==> src/rtl/dsram_pkg.sv <==
// Shared types and constants for the data-SRAM arbiter.
package dsram_pkg;

    localparam int unsigned DSRAM_DW = 32;
    localparam int unsigned DSRAM_NB = 4;
    localparam int unsigned RUN_CW   = 4;

    typedef enum logic {
        OWN_LSU = 1'b0,
        OWN_DMA = 1'b1
    } owner_e;

    typedef struct packed {
        logic [31:0]         addr;
        logic                we;
        logic [DSRAM_NB-1:0] be;
        logic [DSRAM_DW-1:0] wdata;
    } dsram_req_t;

endpackage

==> src/rtl/dsram_arb_grant.sv <==
// Grant selection between LSU and DMA.
// Default: LSU priority with a starvation guard. Defining DSRAM_ARB_RR_EN
// switches to strict round-robin.
module dsram_arb_grant
    import dsram_pkg::*;
#(
    parameter int unsigned MAX_LSU_RUN = 4
) (
    input  logic clk,
    input  logic cpurst_n,
    input  logic lsu_valid,
    input  logic dma_valid,
    output logic gnt_lsu,
    output logic gnt_dma
);

    if (MAX_LSU_RUN < 1 || MAX_LSU_RUN > 15) begin : g_bad_run
        $error("MAX_LSU_RUN must be in 1..15");
    end

`ifdef DSRAM_ARB_RR_EN

    owner_e last_q;
    owner_e last_d;

    // Alternate when both request; remember the most recent grant.
    always_comb begin
        gnt_lsu = 1'b0;
        gnt_dma = 1'b0;
        last_d  = last_q;
        if (lsu_valid && dma_valid) begin
            if (last_q == OWN_DMA) gnt_lsu = 1'b1;
            else                   gnt_dma = 1'b1;
        end else begin
            gnt_lsu = lsu_valid;
            gnt_dma = dma_valid;
        end
        if (gnt_lsu)      last_d = OWN_LSU;
        else if (gnt_dma) last_d = OWN_DMA;
    end

    // Last-grant register.
    always_ff @(posedge clk or negedge cpurst_n) begin
        if (!cpurst_n) last_q <= OWN_DMA;
        else           last_q <= last_d;
    end

`else

    localparam logic [RUN_CW-1:0] RUN_MAX = RUN_CW'(MAX_LSU_RUN);

    logic [RUN_CW-1:0] run_q;
    logic [RUN_CW-1:0] run_d;

    // LSU wins unless it has already held DMA off for MAX_LSU_RUN grants.
    always_comb begin
        gnt_lsu = lsu_valid && !((run_q == RUN_MAX) && dma_valid);
        gnt_dma = dma_valid && !gnt_lsu;
        run_d   = run_q;
        if (!dma_valid || gnt_dma)            run_d = '0;
        else if (gnt_lsu && run_q != RUN_MAX) run_d = run_q + RUN_CW'(1);
    end

    // Consecutive-LSU-grant counter while DMA waits.
    always_ff @(posedge clk or negedge cpurst_n) begin
        if (!cpurst_n) run_q <= '0;
        else           run_q <= run_d;
    end

`endif

endmodule

==> src/rtl/dsram_arbiter.sv <==
// Data-SRAM arbiter: one access per cycle, one-cycle read latency,
// responses routed back to the granted requester.
// Optional build macro: DSRAM_ARB_RR_EN (round-robin instead of LSU priority).
module dsram_arbiter
    import dsram_pkg::*;
#(
    parameter int unsigned MEM_AW      = 10,
    parameter int unsigned MAX_LSU_RUN = 4
) (
    input  logic                clk,
    input  logic                cpurst_n,
    input  logic                lsu_req_valid,
    output logic                lsu_req_ready,
    input  logic [31:0]         lsu_req_addr,
    input  logic                lsu_req_we,
    input  logic [DSRAM_NB-1:0] lsu_req_be,
    input  logic [DSRAM_DW-1:0] lsu_req_wdata,
    output logic                lsu_rsp_valid,
    output logic [DSRAM_DW-1:0] lsu_rsp_rdata,
    input  logic                dma_req_valid,
    output logic                dma_req_ready,
    input  logic [31:0]         dma_req_addr,
    input  logic                dma_req_we,
    input  logic [DSRAM_NB-1:0] dma_req_be,
    input  logic [DSRAM_DW-1:0] dma_req_wdata,
    output logic                dma_rsp_valid,
    output logic [DSRAM_DW-1:0] dma_rsp_rdata,
    output logic                sram_cs,
    output logic                sram_we,
    output logic [DSRAM_NB-1:0] sram_be,
    output logic [MEM_AW-1:0]   sram_addr,
    output logic [DSRAM_DW-1:0] sram_wdata,
    input  logic [DSRAM_DW-1:0] sram_rdata
);

    logic       gnt_lsu;
    logic       gnt_dma;
    dsram_req_t gnt_req;
    logic       rsp_valid_q;
    owner_e     rsp_owner_q;
    logic       rsp_rd_q;
    logic       unused_addr_bits;

    dsram_arb_grant #(
        .MAX_LSU_RUN (MAX_LSU_RUN)
    ) u_grant (
        .clk       (clk),
        .cpurst_n  (cpurst_n),
        .lsu_valid (lsu_req_valid),
        .dma_valid (dma_req_valid),
        .gnt_lsu   (gnt_lsu),
        .gnt_dma   (gnt_dma)
    );

    assign lsu_req_ready = gnt_lsu;
    assign dma_req_ready = gnt_dma;

    // Select the granted payload; all-zero when nothing is granted.
    always_comb begin
        gnt_req = '0;
        if (gnt_lsu)      gnt_req = '{addr: lsu_req_addr, we: lsu_req_we, be: lsu_req_be, wdata: lsu_req_wdata};
        else if (gnt_dma) gnt_req = '{addr: dma_req_addr, we: dma_req_we, be: dma_req_be, wdata: dma_req_wdata};
    end

    assign sram_cs    = gnt_lsu | gnt_dma;
    assign sram_we    = gnt_req.we;
    assign sram_be    = gnt_req.be;
    assign sram_addr  = gnt_req.addr[MEM_AW+1:2];
    assign sram_wdata = gnt_req.wdata;

    // Byte offset and bits above the array alias away.
    assign unused_addr_bits = ^{gnt_req.addr[31:MEM_AW+2], gnt_req.addr[1:0]};

    // Response tracking: who owns the access in flight and whether it reads.
    always_ff @(posedge clk or negedge cpurst_n) begin
        if (!cpurst_n) begin
            rsp_valid_q <= 1'b0;
            rsp_owner_q <= OWN_LSU;
            rsp_rd_q    <= 1'b0;
        end else begin
            rsp_valid_q <= sram_cs;
            rsp_owner_q <= gnt_dma ? OWN_DMA : OWN_LSU;
            rsp_rd_q    <= sram_cs && !sram_we;
        end
    end

    assign lsu_rsp_valid = rsp_valid_q && (rsp_owner_q == OWN_LSU);
    assign dma_rsp_valid = rsp_valid_q && (rsp_owner_q == OWN_DMA);
    assign lsu_rsp_rdata = (lsu_rsp_valid && rsp_rd_q) ? sram_rdata : '0;
    assign dma_rsp_rdata = (dma_rsp_valid && rsp_rd_q) ? sram_rdata : '0;

endmodule
==> config.mk <==
export PLATFORM = ihp-sg13g2
export DESIGN_NAME = dsram_arbiter
export DESIGN_NICKNAME = d
export VERILOG_FILES = /design/src/rtl/dsram_pkg.sv /design/src/rtl/dsram_arb_grant.sv /design/src/rtl/dsram_arbiter.sv
export SDC_FILE = /design/constraint.sdc
export NUM_CORES = 1
export LEC_CHECK = 0
export ABC_AREA = 1
export BUFFER_PORTS_ARGS = -buffer_cell sg13g2_buf_1
export CELL_PAD_IN_SITES_DETAIL_PLACEMENT = 1
export CELL_PAD_IN_SITES_GLOBAL_PLACEMENT = 2
export CORE_UTILIZATION = 11
export DETAILED_ROUTE_END_ITERATION = 6
export GPL_ROUTABILITY_DRIVEN = 1
export PLACE_DENSITY = 0.84
export REMOVE_ABC_BUFFERS = 1
export SYNTH_ARGS = -nofsm -noshare
export SYNTH_HDL_FRONTEND = slang
export SYNTH_SLANG_ARGS = --single-unit
==> constraint.sdc <==
create_clock -name clk -period 1.3 [get_ports clk]
set_clock_uncertainty 0.15 [all_clocks]
set_input_delay 0.195 -clock clk [delete_from_list [all_inputs] [get_ports clk]]
set_output_delay 0.195 -clock clk [all_outputs]
set_load 0.005 [all_outputs]
Word level (Yosys, flattened, before mapping)
Cells that the tools add are included.
{"block": "word_totals", "regBits": 7, "inputBits": 174, "out_inout_bits": 116}
{"block": "op_classes", "add_sub_neg": 1, "n_eq_ne": 2, "mux": 7, "n_bitwise": 2, "n_reduce_logical": 15}
{"operator": "$mux 49", "count": 2}
{"operator": "$mux 32", "count": 2}
{"operator": "$logic_and 1x1->1", "count": 9}
{"operator": "$mux 4", "count": 2}
{"operator": "$add 4x1->4 const B", "count": 1}
{"operator": "$eq 4x3->1 const B", "count": 1}
{"operator": "$logic_not 1->1", "count": 4}
{"operator": "$ne 4x3->1 const B", "count": 1}
{"operator": "$reduce_bool 2->1", "count": 1}
{"operator": "$logic_or 1x1->1", "count": 1}
{"operator": "$mux 1", "count": 1}
{"operator": "$not 1->1", "count": 1}
{"operator": "$or 1x1->1", "count": 1}

Longest topological paths before layout
Gate-level depths: netlist (run 1).
{"block": "depth", "ltp_word": 10, "ltp_mapped": 8}

Modules after synthesis
A second synthesis (run 1) with hierarchy kept.
{"block": "hier_totals", "hier_cells": 292, "area_unflattened_um2": 2649.0}
{"module": "dsram_arbiter", "n_inst": 1, "cells_each": 265, "area_each_um2": 2266.2, "seq_area_each_um2": 147.0}
{"module": "dsram_arb_grant", "n_inst": 1, "cells_each": 27, "area_each_um2": 382.8, "seq_area_each_um2": 196.0}

Worst setup path before layout (run 1)
OpenSTA, ideal clock, no wires.
{"block": "synth_path", "path_kind": "reg-to-output", "start": "reg u_grant.run_q[2]", "end": "out sram_wdata[16]", "arrival_ps": 681, "setup_slack_ps": 274, "path_stages_with_launch": 9, "n_path_buf": 2, "cell_sequence": "dfrbpq_1 > inv_1 > nor2_2 > nand2_1 > a21oi_2 > buf_8 > buf_8 > nand2_2 > o21ai_1"}
{"block": "synth_via", "elab_chain_cells": 8}
{"element": "from (decl)", "line": "dsram_arb_grant.sv:52", "source": "logic [RUN_CW-1:0] run_q;"}
{"element": "from (signal assigned)", "line": "dsram_arb_grant.sv:67", "source": "else run_q <= run_d;"}
{"element": "$eq 4x3->1 *", "line": "dsram_arb_grant.sv:57", "source": "gnt_lsu = lsu_valid && !((run_q == RUN_MAX) && dma_valid);"}
{"element": "$logic_and 1x1->1 *", "line": "dsram_arb_grant.sv:57"}
{"element": "$logic_not 1->1 *", "line": "dsram_arb_grant.sv:57"}
{"element": "$logic_and 1x1->1 *", "line": "dsram_arb_grant.sv:57"}
{"element": "$logic_not 1->1", "line": "dsram_arb_grant.sv:58", "source": "gnt_dma = dma_valid && !gnt_lsu;"}
{"element": "$logic_and 1x1->1", "line": "dsram_arb_grant.sv:58"}
{"element": "$mux 49", "line": "dsram_arbiter.sv:62", "source": "else if (gnt_dma) gnt_req = '{addr: dma_req_addr, we: dma_req_we, be: dma_req_be, wdata: dma_req_wdata};"}
{"element": "$mux 49 *", "line": "dsram_arbiter.sv:61", "source": "if (gnt_lsu) gnt_req = '{addr: lsu_req_addr, we: lsu_req_we, be: lsu_req_be, wdata: lsu_req_wdata};"}
{"element": "to (decl)", "line": "dsram_arbiter.sv:32", "source": "output logic [DSRAM_DW-1:0] sram_wdata,"}
Mark *: on every way between the ends. The rest lies on a longest branch, timed or not.

Worst setup path in the final report (run 1)
{"block": "layout_path", "start": "reg u_grant.run_q[2]", "end": "out sram_wdata[27]"}
The elaborated chain is that of the path after synthesis.

==> run_results.csv, run 1 <==
group,metric,value,unit
global_routing,antenna_found_initial,0,
detailed_routing,routedWlPerCell,25.0,um
global_routing,grt_max_degree,9,
synthesis,synth_flop_cell,"dfrbpq_1",
synthesis,synth_commonest_cells,"inv_1 (83), nor2_1 (68), o21ai_1 (46)",
placed_design,dp_hpwl,13000,um
floorplanning,fp.dieH,185,um
detailed_routing,drc,0,
detailed_routing,drtPass1Iterations,4,
sta,period_needed,1.32,ns
power_and_ir_drop,peakVddDrop,3770,uV
layout,antenna_cells,0,
sta,rsz0062_at_grt,"yes",
synthesis,synth.distinct_cells,16,
clock_network,cts-root-buf,"buf_8",
synthesis,yosysMostFrequentCell,"inv_1",
synthesis,yosysTopAreaCell,"nor2_1",
clock_network,htreeDepth,1,
run_status,status,"finished, violations left",
setup_path,cp_max_fo,8,
sta,setup_slack,-0.0224,ns
placed_design,gp_congestion,0.628,
power_and_ir_drop,clockPowerShare,22.5,%
sta,hold_ws,0.125,ns
setup_path,cp_cell_sequence,"inv_2 > nor2_2 > nand2_2 > a21oi_2 > buf_8 > buf_16 > nand2_2 > o21ai_1 > buf_2",
detailed_routing,detail-route-antenna-nets,0,
detailed_routing,routed_wl,14000,um
sta,setup_viol,27,
setup_path,worstSetupEndpointType,"primary output",
floorplanning,die_width,185,um
setup_path,critPathKind,"flip-flop to primary output",
synthesis,synthTopCellsByArea,"nor2_1 (20%), inv_1 (18%), o21ai_1 (17%)",
min_path,hp-class,"input port to flip-flop",
clock_network,path_clk_slew,0.02,ns
clock_network,worstSkewPairLatency,0.12,ns
sta,fin_crit_sh,102,%
global_routing,grt_pass1_vias,2531,
power_and_ir_drop,power.share.switching,30.2,%
layout,area_delta_synth_final,97.6,%
setup_path,critPathLaunchType,"flip-flop",
run_status,violations,"negative setup slack",
run,max-cap-violations,0,
power_and_ir_drop,intPower,0.718,mW
clock_network,cts_sinks,7,
power_and_ir_drop,seqPwrFrac,29.3,%
floorplanning,rows,39,
clock_network,numCtsBuffers,3,
layout,final_core_util,22.3,%
layout,nNetsFinal,736,
setup_path,arrival,0.98,ns
floorplanning,taps,0,
power_and_ir_drop,total_leakage_power,1030,nW
setup_path,crit_slowest_cell,"dfrbpq_2",
global_routing,grt-ovfl-total,0,
global_routing,gr-usage-all-layers,5.06,%
power_and_ir_drop,p_switching,0.311,mW
layout,drive_gt1_share,20.0,%
sta,finalSetupTns,-0.240,ns
floorplanning,io_pins,290,
power_and_ir_drop,power_frac_comb,48.1,%
detailed_routing,routed-wl-metal4,16,um
floorplanning,fp.dieArea,34400,sq um
setup_path,path_common_cell,"nand2_2",
synthesis,ys_seq_area_share,13.8,%
detailed_routing,viasPerCell,4.22,
detailed_routing,drt_iter0_markers,49,
sta,slew_viol_final,0,
setup_path,crit_family,"buffers and inverters",
sta,tightestPinTransition,0.184,ns
detailed_routing,num_vias,2365,
global_routing,grt_pass1_wl,19000,um
layout,fin_cells,561,
synthesis,yosys_warnings,1,
detailed_routing,metal2Wirelength,5950,um
placed_design,dp_cells,551,
sta,hold_violations,0,
setup_path,critPathMaxStageDelay,0.19,ns
detailed_routing,wl_metal3,8040,um
setup_path,cp_num_buf_inv,4,
power_and_ir_drop,totalPowerFinal,1.03,mW
sta,max_freq,756,MHz
synthesis,synth.ff_latch_count,7,
clock_network,cts_tree,"done",
placed_design,portBuffers,245,
power_and_ir_drop,p_per_area,209,nW/um^2
synthesis,syn_inst,286,
sta,slew_headroom,92.7,%
sta,drv_fanout,0,
synthesis,netlist_area,2490,sq um
floorplanning,core,22100,sq um
clock_network,clock_path_buffers,2,
setup_path,worstPathRequired,0.95,ns
floorplanning,initial_core_util,11.3,%
synthesis,avgSynthCellArea,8.70,sq um
synthesis,synth_top_area_share,19.8,%
## per-stage QoR
step | area, sq um | worst slack (ns)
3_3_place_gp | 4400 | 0.0123
5_1_grt | 4920 | -0.108
6_report | 4920 | -0.0224
3_5_place_dp | 4400 | 0.0162
4_1_cts | 4710 | -0.0493
2_1_floorplan | 2260 | -0.122
## state kept, by name, indices dropped and copies added, names as in the netlist
signal         flops
u_grant.run_q      4
rsp_owner_q        1
rsp_rd_q           1
rsp_valid_q        1
## worst paths after layout
kind                                  startpoint               end  slack (ns)  cells past startpoint
worst min-delay path               dma_req_valid  u_grant.run_q[3]        0.12                      3
max in group asynchronous               cpurst_n          rsp_rd_q        0.74                      1
worst max register to register  u_grant.run_q[0]          rsp_rd_q        0.28                      7
worst min register to register  u_grant.run_q[0]  u_grant.run_q[0]        0.19                      2
min in group asynchronous               cpurst_n  u_grant.run_q[0]        0.24                      1
worst max-delay path            u_grant.run_q[2]    sram_wdata[27]       -0.02                      9
## logic make-up after synthesis
family,Yosys count,share of synthesized area [%]
xor gates and xnor gates,1,0.583
DFF,7,13.8
and+or+nand+nor,132,41.0
buffers and inverters,99,27.3
AOI/OAI and AO/OA,47,17.3
## cell type report
class	instances	area, sq um
fillers	1872	17200
repair buffers	287	2460
multi-input cells	180	1580
inverters	83	454
flip-flops and latches	7	347
clock buffers	3	70.8
clock inverters	1	5.44
## cells in the final DEF, fill, tap and decap left out, types with 2 or more instances in the layout
cell type  instances
buf_16             3
nor2_2             2
nand2_1           14
dfrbpq_1           5
nor2_1            68
nand2_2           41
buf_1            226
inv_1             83
buf_2             42
dfrbpq_2           2
nor4_1             2
buf_8             11
o21ai_1           46
buf_4              8
nand3_1            2
## per-layer routing
| metal | vias to the layer above | track usage [%] | part of all wire (%) |
|---|---|---|---|
| Metal5 | - | 0 | 0 |
| Metal4 | 0 | 0 | 0.11 |
| Metal3 | 5 | 10.1 | 57 |
| Metal2 | 983 | 10.1 | 42 |
| Metal1 | 1377 | - | - |
## power groups by stage
| stage | clock, mW | sequential [mW] | combinational [mW] |
|---|---|---|---|
| after floorplan | 0 | 0.303 | 0.151 |
| after global placement | 0 | 0.303 | 0.428 |
| after detailed placement | 0 | 0.303 | 0.432 |
| after CTS | 0.234 | 0.301 | 0.472 |
| after global routing | 0.247 | 0.303 | 0.552 |
| final | 0.232 | 0.302 | 0.495 |
## what timing repair did
item                       in CTS  in global routing
resized for setup              57                 41
pin swaps                       1                  2
setup buffers                   3                  3
hold buffers                    0                  0
setup endpoints to repair      49                100
## worst reg2reg max path: stages, from the launching register on
cell and delay, ns:
dfrbpq_2 0.18, nor2_2 0.09, nand3_1 0.14, buf_1 0.10, buf_1 0.06, nand3_1 0.04, nand2_1 0.08, nor2b_1 0.06
Note: power is estimated with default switching activity, not from simulation.
==> run 2: changes to the inputs <==
==> constraint.sdc (replaced) <==
create_clock -name clk -period 1.3 [get_ports clk]
set_clock_uncertainty 0.15 [all_clocks]
set_input_delay 0.195 -clock clk [delete_from_list [all_inputs] [get_ports clk]]
set_output_delay 0.195 -clock clk [all_outputs]
set_load 0.01 [all_outputs]
==> run 2 against run 1 <==
  * The flow still finishes with violations (negative setup slack)
  * Utilization rose by 0.81 points
  * Non-clock buffer count rose by 17
  * Routed wire length rose by 2.0%
  * Hold slack got worse by 0.0021 ns
  * Sequential power barely moved
  * Sequential share of layout area fell by 0.25 points
  * Critical path type unchanged
  * Critical endpoint is now sram_wdata[7]
  * Largest power group unchanged
  * Highest routed layer unchanged
==> run_results.csv, run 2 (same netlist as run 1, synthesis figures left out) <==
group,metric,value,unit
global_routing,grt_pass1_wl,20000,um
placed_design,portBuffers,245,
clock_network,cts_sinks,7,
detailed_routing,drt_iter0_markers,52,
floorplanning,die_width,185,um
sta,hold_ws,0.123,ns
run,max-cap-violations,0,
min_path,hp-class,"input port to flip-flop",
detailed_routing,routed_wl,14300,um
floorplanning,fp.dieH,185,um
detailed_routing,detail-route-antenna-nets,0,
power_and_ir_drop,total_leakage_power,1020,nW
layout,nFillCells,1855,
clock_network,htreeDepth,1,
sta,slew_viol_final,0,
clock_network,cts-root-buf,"buf_8",
layout,multiInputGateArea,1560,sq um
sta,setup_viol,46,
layout,top_register,"u_grant.run_q",
setup_path,arrival,1.05,ns
clock_network,path_clk_slew,0.02,ns
sta,period_needed,1.39,ns
setup_path,critPathMaxStageDelay,0.18,ns
layout,final_core_util,23.1,%
setup_path,worstSetupEndpointType,"primary output",
detailed_routing,routedWlPerCell,24.7,um
sta,finalSetupTns,-2.66,ns
layout,nNetsFinal,753,
power_and_ir_drop,peakVddDrop,3780,uV
global_routing,grt-ovfl-total,0,
layout,area_delta_synth_final,105,%
placed_design,gp_congestion,0.640,
placed_design,place_ws,-0.0142,ns
setup_path,cp_max_fo,8,
global_routing,antenna_found_initial,0,
global_routing,grt_max_degree,9,
sta,rsz0062_at_grt,"yes",
sta,setup_slack,-0.0937,ns
setup_path,path_common_cell,"buf_8",
setup_path,reg2reg_slack,0.02,ns
detailed_routing,viasPerCell,4.18,
setup_path,cp_cell_sequence,"nor2_2 > nand2_2 > a21oi_2 > buf_8 > buf_8 > nand2_1 > o21ai_1 > buf_2",
floorplanning,initial_core_util,11.3,%
detailed_routing,drtPass1Iterations,4,
setup_path,worstPathRequired,0.95,ns
power_and_ir_drop,p_per_area,215,nW/um^2
floorplanning,fp.dieArea,34400,sq um
layout,final_common_cell,"buf_1",
layout,antenna_cells,0,
floorplanning,io_pins,290,
run_status,violations,"negative setup slack",
detailed_routing,drc,0,
floorplanning,rows,39,
clock_network,numCtsBuffers,3,
clock_network,clock_path_buffers,2,
sta,max_freq,718,MHz
setup_path,crit_slowest_cell,"dfrbpq_2",
setup_path,crit_family,"buffers and inverters",
sta,fin_crit_sh,107,%
global_routing,gr-usage-all-layers,5.29,%
sta,slew_headroom,92.5,%
global_routing,grt_pass1_vias,2733,
detailed_routing,num_vias,2418,
setup_path,critPathLaunchType,"flip-flop",
sta,tightestPinTransition,0.189,ns
clock_network,worstSkewPairLatency,0.12,ns
layout,drive_gt1_share,21.6,%
layout,seqCellArea,347,sq um
sta,hold_violations,0,
run_status,status,"finished, violations left",
layout,layout_common_cells,"buf_1 (224), inv_1 (83), nor2_1 (68)",
setup_path,cp_num_buf_inv,3,
setup_path,critPathKind,"flip-flop to primary output",
clock_network,cts_tree,"done",
sta,drv_fanout,0,
placed_design,dp_hpwl,13100,um
layout,largest_reg_flops,4,
floorplanning,core,22100,sq um
floorplanning,taps,0,
clock_network,hold_buffers,0,
[run 2: cell types whose count changed in the layout (fill, tap and decap cells not counted), sizes merged]
cell  before  now
buf      290  307
[run 2: tightest hold or removal path, delay by kind of cell]
kind / cells / cell delay (ns)
buf+inv: 1 / 0.08
simple gates: 2 / 0.09
[run 2: area by class of cell]
class / count / area share [%]
repair buffers: 304 / 52.2
clock inverters: 1 / 0.107
clock buffers: 3 / 1.39
multi-input cells: 180 / 30.6
inverters: 83 / 8.90
flip-flops and latches: 7 / 6.80
[run 2: metal layers]
layer,share of wire [%],track usage (%),wire length [um]
Metal5,0,0,0
Metal4,0.13,0,18
Metal3,57,10.5,8130
Metal2,43,10.6,6140
[run 2: power by group]
part	internal [mW]	total (mW)	switching, mW
Clock	0.171	0.233	0.0607
Combinational	0.271	0.559	0.288
Sequential	0.299	0.302	0.00329
Total	0.741	1.09	0.352
[run 2: worst paths after layout]
check                      cells past startpoint          endpoint              from
max                                            8     sram_wdata[7]  u_grant.run_q[1]
min                                            3  u_grant.run_q[0]     dma_req_valid
max reg2reg                                   11          rsp_rd_q  u_grant.run_q[1]
min reg2reg                                    2  u_grant.run_q[3]  u_grant.run_q[3]
max in group asynchronous                      1          rsp_rd_q          cpurst_n
min in group asynchronous                      1  u_grant.run_q[1]          cpurst_n
[run 2: what timing repair did]
action                                  4_1_cts  5_1_grt
setup buffers                                11       10
resized for setup                            76       20
endpoints found under the setup margin       78      101
pin swaps                                     4        3
[run 2: through the flow]
step                      area, sq um  power (mW)  instances
after floorplan                  2260       0.489        270
after global placement           4510       0.787        553
after detailed placement         4510       0.791        553
after CTS                        4930        1.08        568
after global routing             5100        1.17        578
final                            5100        1.09        578
==> run 3: changes to the inputs <==
==> constraint.sdc (replaced) <==
create_clock -name clk -period 1.45 [get_ports clk]
set_clock_uncertainty 0.15 [all_clocks]
set_input_delay 0.0725 -clock clk [delete_from_list [all_inputs] [get_ports clk]]
set_output_delay 0.0725 -clock clk [all_outputs]
set_load 0.01 [all_outputs]
==> run 3 against run 2 <==
  * The run now ends clean
  * Combinational power decreased by 27%
  * Final cell count fell by 4.5%
  * First-iteration DRC count rose by 46%
  * Largest cell class unchanged
  * Clock power fell by 11%
  * Power decreased by 19%
  * Cell area is 13% lower
==> run_results.csv, run 3 (same netlist as run 1, synthesis figures left out) <==
group,metric,value,unit
run_status,status,"finished, final reports clean",
detailed_routing,num_vias,2293,
clock_network,hold_buffers,0,
placed_design,portBuffers,245,
clock_network,htreeDepth,1,
sta,max_freq,740,MHz
sta,slew_headroom,90.1,%
global_routing,grt-ovfl-total,0,
floorplanning,initial_core_util,11.3,%
setup_path,critPathMaxStageDelay,0.18,ns
layout,layout_common_cells,"buf_1 (265), inv_1 (84), nor2_1 (68)",
setup_path,cp_cell_sequence,"inv_1 > nor2_2 > nand2_1 > a21oi_2 > buf_8 > buf_8 > buf_4 > nand2_1 > o21ai_1 > buf_1",
power_and_ir_drop,totalPowerFinal,0.886,mW
clock_network,clock_path_buffers,2,
sta,slew_viol_final,0,
clock_network,numCtsBuffers,3,
layout,drive_gt1_share,5.43,%
layout,largest_reg_flops,4,
clock_network,cts_sinks,7,
detailed_routing,drt_iter0_markers,76,
floorplanning,rows,39,
setup_path,cp_num_buf_inv,5,
setup_path,worstSetupEndpointType,"primary output",
clock_network,path_clk_slew,0.02,ns
detailed_routing,detail-route-antenna-nets,0,
placed_design,gp_congestion,0.646,
setup_path,critPathLaunchType,"flip-flop",
sta,tightestPinTransition,0.248,ns
setup_path,reg2reg_slack,0.45,ns
placed_design,dp_hpwl,12800,um
detailed_routing,drtPass1Iterations,4,
sta,drv_fanout,0,
global_routing,gr-usage-all-layers,5.07,%
floorplanning,taps,0,
sta,setup_viol,0,
setup_path,arrival,1.13,ns
detailed_routing,viasPerCell,4.15,
power_and_ir_drop,peakVddDrop,3070,uV
setup_path,critPathKind,"flip-flop to primary output",
floorplanning,fp.dieArea,34400,sq um
layout,antenna_cells,0,
setup_path,timing.rr.end,"u_grant.run_q[3]",
sta,hold_violations,0,
global_routing,grt_max_degree,9,
global_routing,grt_pass1_wl,19000,um
floorplanning,core,22100,sq um
min_path,hold_end,"u_grant.run_q[0]",
clock_network,worstSkewPairLatency,0.12,ns
global_routing,antenna_found_initial,0,
setup_path,rr_startpoint,"u_grant.run_q[2]",
clock_network,cts-root-buf,"buf_8",
power_and_ir_drop,total_leakage_power,1040,nW
setup_path,worstPathRequired,1.23,ns
power_and_ir_drop,p_per_area,200,nW/um^2
sta,period_needed,1.35,ns
detailed_routing,routed_wl,13700,um
layout,nNetsFinal,727,
layout,final_common_cell,"buf_1",
setup_path,crit_slowest_cell,"dfrbpq_1",
floorplanning,die_width,185,um
setup_path,cp_max_fo,8,
layout,area_delta_synth_final,78.4,%
setup_path,crit_family,"buffers and inverters",
clock_network,cts_tree,"done",
floorplanning,fp.dieH,185,um
min_path,holdPathStages,3,
detailed_routing,routedWlPerCell,24.8,um
setup_path,reg2reg_depth,8,
global_routing,grt_pass1_vias,2571,
min_path,holdCritStartpoint,"dma_req_valid",
floorplanning,io_pins,290,
detailed_routing,drc,0,
run,max-cap-violations,0,
min_path,hp-class,"input port to flip-flop",
sta,fin_crit_sh,93.2,%
layout,top_register,"u_grant.run_q",
sta,rsz0062_at_grt,"no",
layout,final_core_util,20.1,%
sta,hold_ws,0.00588,ns
sta,finalSetupTns,0,ns
## run 3: worst register-to-register path, stage by stage (launching register included)
cell,delay [ns]
dfrbpq_1,0.18
inv_1,0.05
nor2_2,0.06
nand3_1,0.12
nand2_2,0.08
buf_2,0.12
inv_1,0.05
nand2_1,0.05
nor2_1,0.03
## run 3: cell type report
class,instances,area [sq um]
clock buffers,3,70.8
clock inverters,1,5.44
flip-flops and latches,7,343
repair buffers,278,2100
inverters,83,452
fillers,1921,17600
multi-input cells,180,1470
## run 3: what timing repair did
item / 4_1_cts / 5_1_grt
setup buffers: 0 / 6
endpoints found under the setup margin: 0 / 20
gates resized for setup: 0 / 6
## run 3: power breakdown
group | switching [mW] | internal [mW]
sequential | 0.00263 | 0.267
combinational | 0.237 | 0.172
clock | 0.0535 | 0.154
total | 0.293 | 0.592
## run 3: metrics by stage
step           setup WS (ns)  instances  cell area [sq um]
6_report              0.0985        552               4440
5_1_grt              0.00234        552               4440
4_1_cts               0.0124        546               4340
3_5_place_dp           0.152        542               4270
3_3_place_gp           0.153        542               4270
2_1_floorplan         0.0267        270               2260
## run 3: how the worst max path moves through the flow
stage                                start        endpoint  depth (start not counted)
after CTS                 u_grant.run_q[2]  sram_wdata[16]                          8
after floorplan           u_grant.run_q[2]        rsp_rd_q                          7
after detailed placement  u_grant.run_q[2]  sram_wdata[18]                          8
final                     u_grant.run_q[2]  sram_wdata[28]                         10
after global routing      u_grant.run_q[2]  sram_wdata[30]                         10
after global placement    u_grant.run_q[0]    sram_addr[4]                          7
## run 3: layer usage
metal   track usage, %  routed length [um]  vias up
Metal5               0                   0        -
Metal4               0                  13        0
Metal3            10.3                8020        2
Metal2            9.79                5670      932
Metal1               -                   -     1359
